==> src/rtl/wb_arbiter.sv <==
// wb_arbiter: owns the single integer register-file write port.
// In-order pipeline results and buffered long-latency results
// (divider, non-blocking loads) share the port. Long-latency results
// wait in a small circular queue. A starvation counter forces a queue
// slot, via stall_o, when the pipeline keeps winning the port.
module wb_arbiter #(
   parameter int XLEN       = 32,
   parameter int LQ_DEPTH   = 4,
   parameter int STARVE_MAX = 8
) (
   input  logic                          clk_i,
   input  logic                          rst_i,
   // in-order pipeline writeback (no backpressure)
   input  logic                          pipe_we_i,
   input  logic [4:0]                    pipe_waddr_i,
   input  logic [XLEN-1:0]               pipe_wdata_i,
   // long-latency result handshake
   input  logic                          lat_valid_i,
   output logic                          lat_ready_o,
   input  logic [4:0]                    lat_waddr_i,
   input  logic [XLEN-1:0]               lat_wdata_i,
   // pipeline throttle
   output logic                          stall_o,
   // register-file write port
   output logic                          rf_we_o,
   output logic [4:0]                    rf_waddr_o,
   output logic [XLEN-1:0]               rf_wdata_o,
   // queue occupancy
   output logic [$clog2(LQ_DEPTH):0]     lq_count_o
);

   localparam int AW = $clog2(LQ_DEPTH);
   localparam int PW = AW + 1;
   localparam int SW = $clog2(STARVE_MAX + 1);

   localparam logic [SW-1:0] STARVE_LIMIT = SW'(STARVE_MAX);

   // Which source owns the write port this cycle.
   typedef enum logic [1:0] {
      SRC_NONE = 2'd0,
      SRC_PIPE = 2'd1,
      SRC_LQ   = 2'd2
   } src_e;

   // Pointers carry one extra wrap bit: equal pointers mean empty,
   // equal index with differing wrap bit means full.
   function automatic logic lq_is_full(input logic [PW-1:0] wr, input logic [PW-1:0] rd);
      return (wr[PW-1] != rd[PW-1]) && (wr[AW-1:0] == rd[AW-1:0]);
   endfunction

   function automatic logic lq_is_empty(input logic [PW-1:0] wr, input logic [PW-1:0] rd);
      return wr == rd;
   endfunction

   // Queue storage
   logic [4:0]      lq_addr_q [LQ_DEPTH];
   logic [XLEN-1:0] lq_data_q [LQ_DEPTH];

   // State registers and next-state values
   logic [PW-1:0]   wr_ptr_q, wr_ptr_d;
   logic [PW-1:0]   rd_ptr_q, rd_ptr_d;
   logic [SW-1:0]   starve_q, starve_d;
   logic            stall_q, stall_d;
   logic            rf_we_q, rf_we_d;
   logic [4:0]      rf_waddr_q, rf_waddr_d;
   logic [XLEN-1:0] rf_wdata_q, rf_wdata_d;

   // Combinational decode
   logic            pipe_req_s;
   logic            empty_s;
   logic            full_s;
   logic            lat_ready_s;
   logic            enq_s;
   logic            pop_s;
   src_e            src_s;
   logic [4:0]      head_addr_s;
   logic [XLEN-1:0] head_data_s;

   // Request qualification, queue status and handshake decode.
   always_comb begin
      pipe_req_s  = pipe_we_i && (pipe_waddr_i != 5'd0);
      empty_s     = lq_is_empty(wr_ptr_q, rd_ptr_q);
      full_s      = lq_is_full(wr_ptr_q, rd_ptr_q);
      lat_ready_s = !full_s && !rst_i;
      // x0 results complete the handshake but are never stored
      enq_s       = lat_valid_i && lat_ready_s && (lat_waddr_i != 5'd0);
      head_addr_s = lq_addr_q[rd_ptr_q[AW-1:0]];
      head_data_s = lq_data_q[rd_ptr_q[AW-1:0]];
   end

   // Port arbitration: a pending stall hands priority to the queue head,
   // otherwise the pipeline wins and the queue takes idle slots.
   always_comb begin
      src_s = SRC_NONE;
      if (stall_q && !empty_s) begin
         src_s = SRC_LQ;
      end else if (pipe_req_s) begin
         src_s = SRC_PIPE;
      end else if (!empty_s) begin
         src_s = SRC_LQ;
      end else begin
         src_s = SRC_NONE;
      end
      pop_s = (src_s == SRC_LQ);
   end

   // Pointer advance; a full queue refuses entry even if it pops now.
   always_comb begin
      wr_ptr_d = wr_ptr_q;
      rd_ptr_d = rd_ptr_q;
      if (enq_s) begin
         wr_ptr_d = wr_ptr_q + PW'(1);
      end else begin
         wr_ptr_d = wr_ptr_q;
      end
      if (pop_s) begin
         rd_ptr_d = rd_ptr_q + PW'(1);
      end else begin
         rd_ptr_d = rd_ptr_q;
      end
   end

   // Starvation tracking: count lost arbitrations of a waiting head,
   // raise stall the edge after the limit is seen, drop it on the pop.
   always_comb begin
      starve_d = starve_q;
      stall_d  = stall_q;
      if (empty_s || pop_s) begin
         starve_d = {SW{1'b0}};
      end else if ((src_s == SRC_PIPE) && (starve_q != STARVE_LIMIT)) begin
         starve_d = starve_q + SW'(1);
      end else begin
         starve_d = starve_q;
      end
      if (pop_s) begin
         stall_d = 1'b0;
      end else if (starve_q == STARVE_LIMIT) begin
         stall_d = 1'b1;
      end else begin
         stall_d = stall_q;
      end
   end

   // Write-port mux; address and data hold when nothing is written.
   always_comb begin
      rf_we_d    = 1'b0;
      rf_waddr_d = rf_waddr_q;
      rf_wdata_d = rf_wdata_q;
      case (src_s)
         SRC_PIPE: begin
            rf_we_d    = 1'b1;
            rf_waddr_d = pipe_waddr_i;
            rf_wdata_d = pipe_wdata_i;
         end
         SRC_LQ: begin
            rf_we_d    = 1'b1;
            rf_waddr_d = head_addr_s;
            rf_wdata_d = head_data_s;
         end
         default: begin
            rf_we_d    = 1'b0;
            rf_waddr_d = rf_waddr_q;
            rf_wdata_d = rf_wdata_q;
         end
      endcase
   end

   // Queue storage write; contents are don't-care once pointers reset.
   always_ff @(posedge clk_i) begin
      if (enq_s) begin
         lq_addr_q[wr_ptr_q[AW-1:0]] <= lat_waddr_i;
         lq_data_q[wr_ptr_q[AW-1:0]] <= lat_wdata_i;
      end
   end

   // Control state and registered outputs with synchronous reset.
   always_ff @(posedge clk_i) begin
      if (rst_i) begin
         wr_ptr_q   <= {PW{1'b0}};
         rd_ptr_q   <= {PW{1'b0}};
         starve_q   <= {SW{1'b0}};
         stall_q    <= 1'b0;
         rf_we_q    <= 1'b0;
         rf_waddr_q <= 5'd0;
         rf_wdata_q <= {XLEN{1'b0}};
      end else begin
         wr_ptr_q   <= wr_ptr_d;
         rd_ptr_q   <= rd_ptr_d;
         starve_q   <= starve_d;
         stall_q    <= stall_d;
         rf_we_q    <= rf_we_d;
         rf_waddr_q <= rf_waddr_d;
         rf_wdata_q <= rf_wdata_d;
      end
   end

   assign lat_ready_o = lat_ready_s;
   assign stall_o     = stall_q;
   assign rf_we_o     = rf_we_q;
   assign rf_waddr_o  = rf_waddr_q;
   assign rf_wdata_o  = rf_wdata_q;
   assign lq_count_o  = wr_ptr_q - rd_ptr_q;

endmodule

==> config.mk <==
export PLATFORM = ihp-sg13g2
export DESIGN_NAME = wb_arbiter
export DESIGN_NICKNAME = d
export VERILOG_FILES = /design/src/rtl/wb_arbiter.sv
export SDC_FILE = /design/constraint.sdc
export NUM_CORES = 1
export LEC_CHECK = 0
export BUFFER_PORTS_ARGS = -buffer_cell sg13g2_buf_2
export CAP_MARGIN = 20
export CORE_ASPECT_RATIO = 1.5
export CORE_MARGIN = 20
export CORE_UTILIZATION = 58
export DETAILED_ROUTE_END_ITERATION = 8
export GPL_ROUTABILITY_DRIVEN = 0
export PLACE_DENSITY = 0.79
export SLEW_MARGIN = 20
export SYNTH_ARGS = -nofsm -noshare
export SYNTH_HDL_FRONTEND = slang
export SYNTH_SLANG_ARGS = --single-unit
==> constraint.sdc <==
create_clock -name clk_i -period 1.6 [get_ports clk_i]
set_input_delay 0.24 -clock clk_i [delete_from_list [all_inputs] [get_ports clk_i]]
set_output_delay 0.24 -clock clk_i [all_outputs]
set_load 0.02 [all_outputs]
---- Yosys cells after proc, flatten, opt, wreduce, memory -nomap -nowiden ----
Memory sizes are Yosys's and may differ from the RTL's. A register that Yosys moved wholly into a read port is not among the register bits.
Index checks and enable logic that the tools add are counted.
storage, ports and cells
  register bits after elaboration ......... 49
  memories ................................ 2
  RAM bits ................................ 148
memories
  memory     depth  width  rd ports  clocked after memory_dff  wr ports  line  RTL
  lq_data_q  4      32     1         1                         1         57    logic [XLEN-1:0] lq_data_q [LQ_DEPTH];
  lq_addr_q  4      5      1         1                         1         56    logic [4:0] lq_addr_q [LQ_DEPTH];
cells by class
  add/sub/neg operators ................... 4
  reductions and logical operators ........ 17
  equality and inequality tests ........... 7
  multiplexer cells ....................... 12
operators with widths
  kind                 count
  $pmux 32 s2          1
  $mux 2               7
  $pmux 5 s2           1
  $reduce_bool 5->1    2
  $logic_and 1x1->1    7
  $add 3x1->3 const B  2
  $reduce_or 2->1      3
  $add 4x1->4 const B  1
  $eq 4x4->1 const B   1
  $ne 4x4->1 const B   1
  $eq 3x3->1           1
  $logic_not 1->1      3
  $mux 1               3
  $sub 3x3->3          1
  $eq 2x1->1 const B   1
  $eq 2x2->1           1
  $eq 2x2->1 const B   1
  $reduce_bool 2->1    1
  $logic_or 1x1->1     1
  $ne 1x1->1           1

---- Longest topological paths before layout ----
  depth after elaboration ................. 8
  mapped depth ............................ 9
  mapped depth without buffers ............ 5

---- Worst setup path before layout ----
OpenSTA, ideal clock, no wires.
  path kind ............................... reg-to-reg
  from .................................... register wr_ptr_q[0]
  to ...................................... memory lq_data_q[0][10]
  path slack .............................. 0.138 ns
  library setup time ...................... 0.122 ns
  clock period less this slack ............ 1.462 ns
  path buffers ............................ 4
  required time ........................... 1.478 ns
  stages on the path, launching flop included .. 10
  arrival time ............................ 1.341 ns
  path through ............................ dfrbpq_1 buf_16 xor2_1 nor4_2 or2_1 buf_8 nor4_2 buf_8 buf_16 mux2_1
between the ends
  cells in the longest elaborated chain, start to end .. 8
ends and longest elaborated chain
  item                             line  RTL
  start: declaration               60    logic [PW-1:0] wr_ptr_q, wr_ptr_d;
  start signal: assignment         179   wr_ptr_q <= {PW{1'b0}};
  start signal: assignment         187   wr_ptr_q <= wr_ptr_d;
  $eq 2x2->1                       48    return (wr[PW-1] != rd[PW-1]) && (wr[AW-1:0] == rd[AW-1:0]);
  $logic_and 1x1->1                48
  $logic_not 1->1                  84    lat_ready_s = !full_s && !rst_i;
  $logic_and 1x1->1                84
  $logic_and 1x1->1 (2 in series)  86    enq_s = lat_valid_i && lat_ready_s && (lat_waddr_i != 5'd0);
  $mux 1                           170   if (enq_s) begin
  $mux 1 (not written as such)     172   lq_data_q[wr_ptr_q[AW-1:0]] <= lat_wdata_i;
  end: declaration                 57
Parallel ways exist; a longest one is shown, timed or not.

---- Worst setup path in the final report ----
  from .................................... register rd_ptr_q[0]
  to ...................................... memory lq_data_q[0][11]
between the ends
  cells in the longest elaborated chain, start to end .. 8
ends and longest elaborated chain
  item                             line  RTL
  start: declaration               61    logic [PW-1:0] rd_ptr_q, rd_ptr_d;
  start signal: assignment         180   rd_ptr_q <= {PW{1'b0}};
  start signal: assignment         188   rd_ptr_q <= rd_ptr_d;
  $eq 2x2->1                       48
  $logic_and 1x1->1                48
  $logic_not 1->1                  84
  $logic_and 1x1->1                84
  $logic_and 1x1->1 (2 in series)  86
  $mux 1                           170
  $mux 1 (not written as such)     172
No other way between the ends.

==> results.json <==
{
  "max_freq_mhz": 650,
  "wl_metal2_mm": 17.0,
  "ios": 121,
  "p_comb_share_pct": 17.2,
  "crit_fanout": 8,
  "grt-ovfl-total": 0,
  "die_area_sq_mm": 0.0453,
  "outcome": "finished, violations left",
  "path_depth": 7,
  "rows": 55,
  "die-width_um": 181,
  "max_stage_delay_ps": 200,
  "powerDensity_mw_per_mm2": 773,
  "synth_seq_cells": 199,
  "regArea_sq_mm": 0.00975,
  "slew_headroom_pct": 89.2,
  "ctsHoldBuffers": 0,
  "drc": 0,
  "synth_cell_type_count": 31,
  "vdd_ir_drop_max_v": 0.00855,
  "synth_area_sq_mm": 0.0172,
  "multi_input_area_sq_mm": 0.00609,
  "postLayoutCellArea_sq_mm": 0.0211,
  "path_cells": "xor2_1, nor4_2, or2_1, nor4_2, buf_2, buf_2, mux2_1",
  "layout_common_cells": "199 x dfrbpq_1, 199 x tiehi, 184 x mux2_1",
  "routed-wl-metal3_mm": 11.8,
  "worst_path_dominant_cell_family": "simple AND/OR/NAND/NOR gates",
  "dp_hpwl_mm": 22.4,
  "synth.area.top_cells": "dfrbpq_1 57%, mux2_1 19%, mux4_1 8.2%",
  "crit_path_end_kind": "flip-flop",
  "fin_cells": 1090,
  "crit_required_ps": 1850,
  "arrival_ps": 1790,
  "nWellTaps": 0,
  "clock-sinks": 199,
  "clockPowerShare_pct": 27.5,
  "coreArea_sq_mm": 0.0291,
  "drt_iter0_markers": 306,
  "grt_pass1_wl_mm": 45.4,
  "sequentialPowerShare_pct": 55.4,
  "critPathCapture": "lq_data_q[0][11]",
  "clockRootBuffer": "buf_8",
  "grt.total_usage_pct": 8.78,
  "clock_path_buffers": 3,
  "fin_worst_skew_ps": 10.4,
  "period_share_pct": 96.1,
  "post_synth.cell_area_avg_sq_um": 25.2,
  "metal4_length_um": 350,
  "setup_viol_count_final": 0,
  "drv_cap": 0,
  "numCtsBuffers": 49,
  "slowest_stage": "dfrbpq_1",
  "worstMarginPinSlew_ps": 270,
  "start_util_pct": 59.1,
  "ys_seq_area_share_pct": 56.6,
  "drv_fanout": 1,
  "p_int_w": 0.0132,
  "detail_route.vias_per_cell": 5.31,
  "hold_path_class": "in -> reg",
  "crit_start": "rd_ptr_q[0]",
  "io_buffers": 120,
  "drive_above_1_share_pct": 20.2,
  "synthCells": 684,
  "placed_area_sq_mm": 0.0195,
  "min_path_cells": 2,
  "clkTransAtPathRegs_ps": 30,
  "ys_warn_count": 1,
  "num-fill-cells": 1235,
  "htreeDepth": 5,
  "wl_per_cell_um": 26.7,
  "worst-setup-path-type": "reg -> reg",
  "grt_antenna_before_repair": 0,
  "tritoncts": "done",
  "ant_nets": 0,
  "fp.dieH_um": 251,
  "violations": "max-fanout violations",
  "grt_start_max_net_pins": 17,
  "r2r_slack_ps": 60,
  "synth_top_area_cell": "dfrbpq_1",
  "p_leak_nw": 657,
  "clk_latency_ps": 370,
  "vias": 5791,
  "switching_share_pct": 19.0,
  "reg2reg_to": "lq_data_q[0][11]",
  "worst-path-buf-inv": 2,
  "rsz0062_at_grt": "true",
  "switchingPower_w": 0.00310,
  "drt_pass1_iterations": 4,
  "area_growth_pct": 22.6,
  "final_nets": 1163,
  "antenna_cells": 0,
  "critPathLaunchType": "flip-flop",
  "reg2regPathDepth": 7,
  "yosysTopAreaCellShare_pct": 56.6,
  "fin_crit_ps": 1540,
  "drt-total-wl_mm": 29.2,
  "place.detailed.instances": 1032,
  "grt_pass1_vias": 6406,
  "r2r-start": "rd_ptr_q[0]",
  "finalHoldViolCount": 0,
  "report.final.slew_viol_count": 0
}
[cell usage after synthesis]
master	number
dfrbpq_1	199
mux2_1	184
inv_1	77
o21ai_1	42
nand2_1	40
mux4_1	37
nor2_1	13
buf_2	12
buf_16	10
buf_8	10
buf_4	7
xnor2_1	6
a21oi_1	5
buf_1	5
nor4_2	5
xor2_1	5
nor2b_1	3
nor3_1	3
nor4_1	3
or3_1	3
nand2b_1	2
nand3_1	2
nand4_1	2
or4_1	2
a21o_1	1
and2_1	1
inv_2	1
nand2_2	1
nand3b_1	1
or2_1	1
tiehi	1
[through the flow]
step / util, % / setup TNS (ps) / worst slack, ps / power [W] / hold WS, ps
5_1_grt: 72.4 / -7.00 / -5.19 / 0.0169 / 60.1
3_5_place_dp: 67.1 / -79.7 / -19.1 / 0.0119 / 276
2_1_floorplan: - / 0 / 138 / 0.0111 / 287
4_1_cts: 72.4 / 0 / 40.1 / 0.0164 / 65.1
6_report: 72.4 / 0 / 62.5 / 0.0163 / 83.1
3_3_place_gp: 67.1 / 0 / 38.8 / 0.0118 / 271
[metal layers]
layer	GRT usage (%)	part of all wire, %
Metal5	0	0
Metal4	0	1.2
Metal3	12.7	41
Metal2	23.8	58
[cell type report]
type / instances / share of cell area, %
clock buffer: 49 / 7.13
timing repair buffer: 196 / 8.74
clock inverter: 7 / 0.181
multi-input combinational: 362 / 28.9
tie: 199 / 6.84
sequential: 199 / 46.2
inverter: 78 / 2.02
[kinds of logic (layout without fill, tap and decap cells)]
| kind of cell | Yosys count | count (layout) | share of synthesized area (%) |
|---|---|---|---|
| buffers and inverters | 122 | 330 | 7.92 |
| other | 1 | 199 | 0.0422 |
| AO/OA/AOI/OAI | 48 | 48 | 2.55 |
| flip-flops | 199 | 199 | 56.6 |
| multiplexers | 221 | 221 | 27.6 |
| AND/OR/NAND/NOR | 82 | 82 | 4.34 |
| XOR/XNOR | 11 | 11 | 0.928 |
[registers in the layout, summed over array words and instances (netlist names), named ones only]
| register | flops |
|---|---|
| lq_addr_q | 20 |
| lq_data_q | 128 |
| rd_ptr_q | 3 |
| rf_waddr_o | 5 |
| rf_wdata_o | 32 |
| rf_we_o | 1 |
| stall_o | 1 |
| starve_q | 4 |
| wr_ptr_q | 3 |
[what timing repair did]
action                                  CTS  global route
resized for setup                         0             2
endpoints found under the setup margin    0            25
setup buffers                             0             2
[power by group through the flow]
stage | sequential, W | clock [W] | combinational [W]
2_1_floorplan | 0.00901 | 0 | 0.00211
3_3_place_gp | 0.00905 | 0 | 0.00273
3_5_place_dp | 0.00908 | 0 | 0.00278
4_1_cts | 0.00904 | 0.00452 | 0.00281
5_1_grt | 0.00913 | 0.00473 | 0.00304
6_report | 0.00902 | 0.00448 | 0.00280
[worst min-delay path by stage]
stage	startpoint	end	slack, ps
finish	lat_wdata_i[9]	lq_data_q[3][9]	80
global route	lat_wdata_i[17]	lq_data_q[0][17]	60
CTS	pipe_wdata_i[15]	rf_wdata_o[15]	70
detailed placement	rf_wdata_o[12]	rf_wdata_o[12]	280
global placement	rf_wdata_o[28]	rf_wdata_o[28]	270
floorplan	starve_q[3]	starve_q[3]	290
No activity file was read; power rests on OpenSTA's default activity.
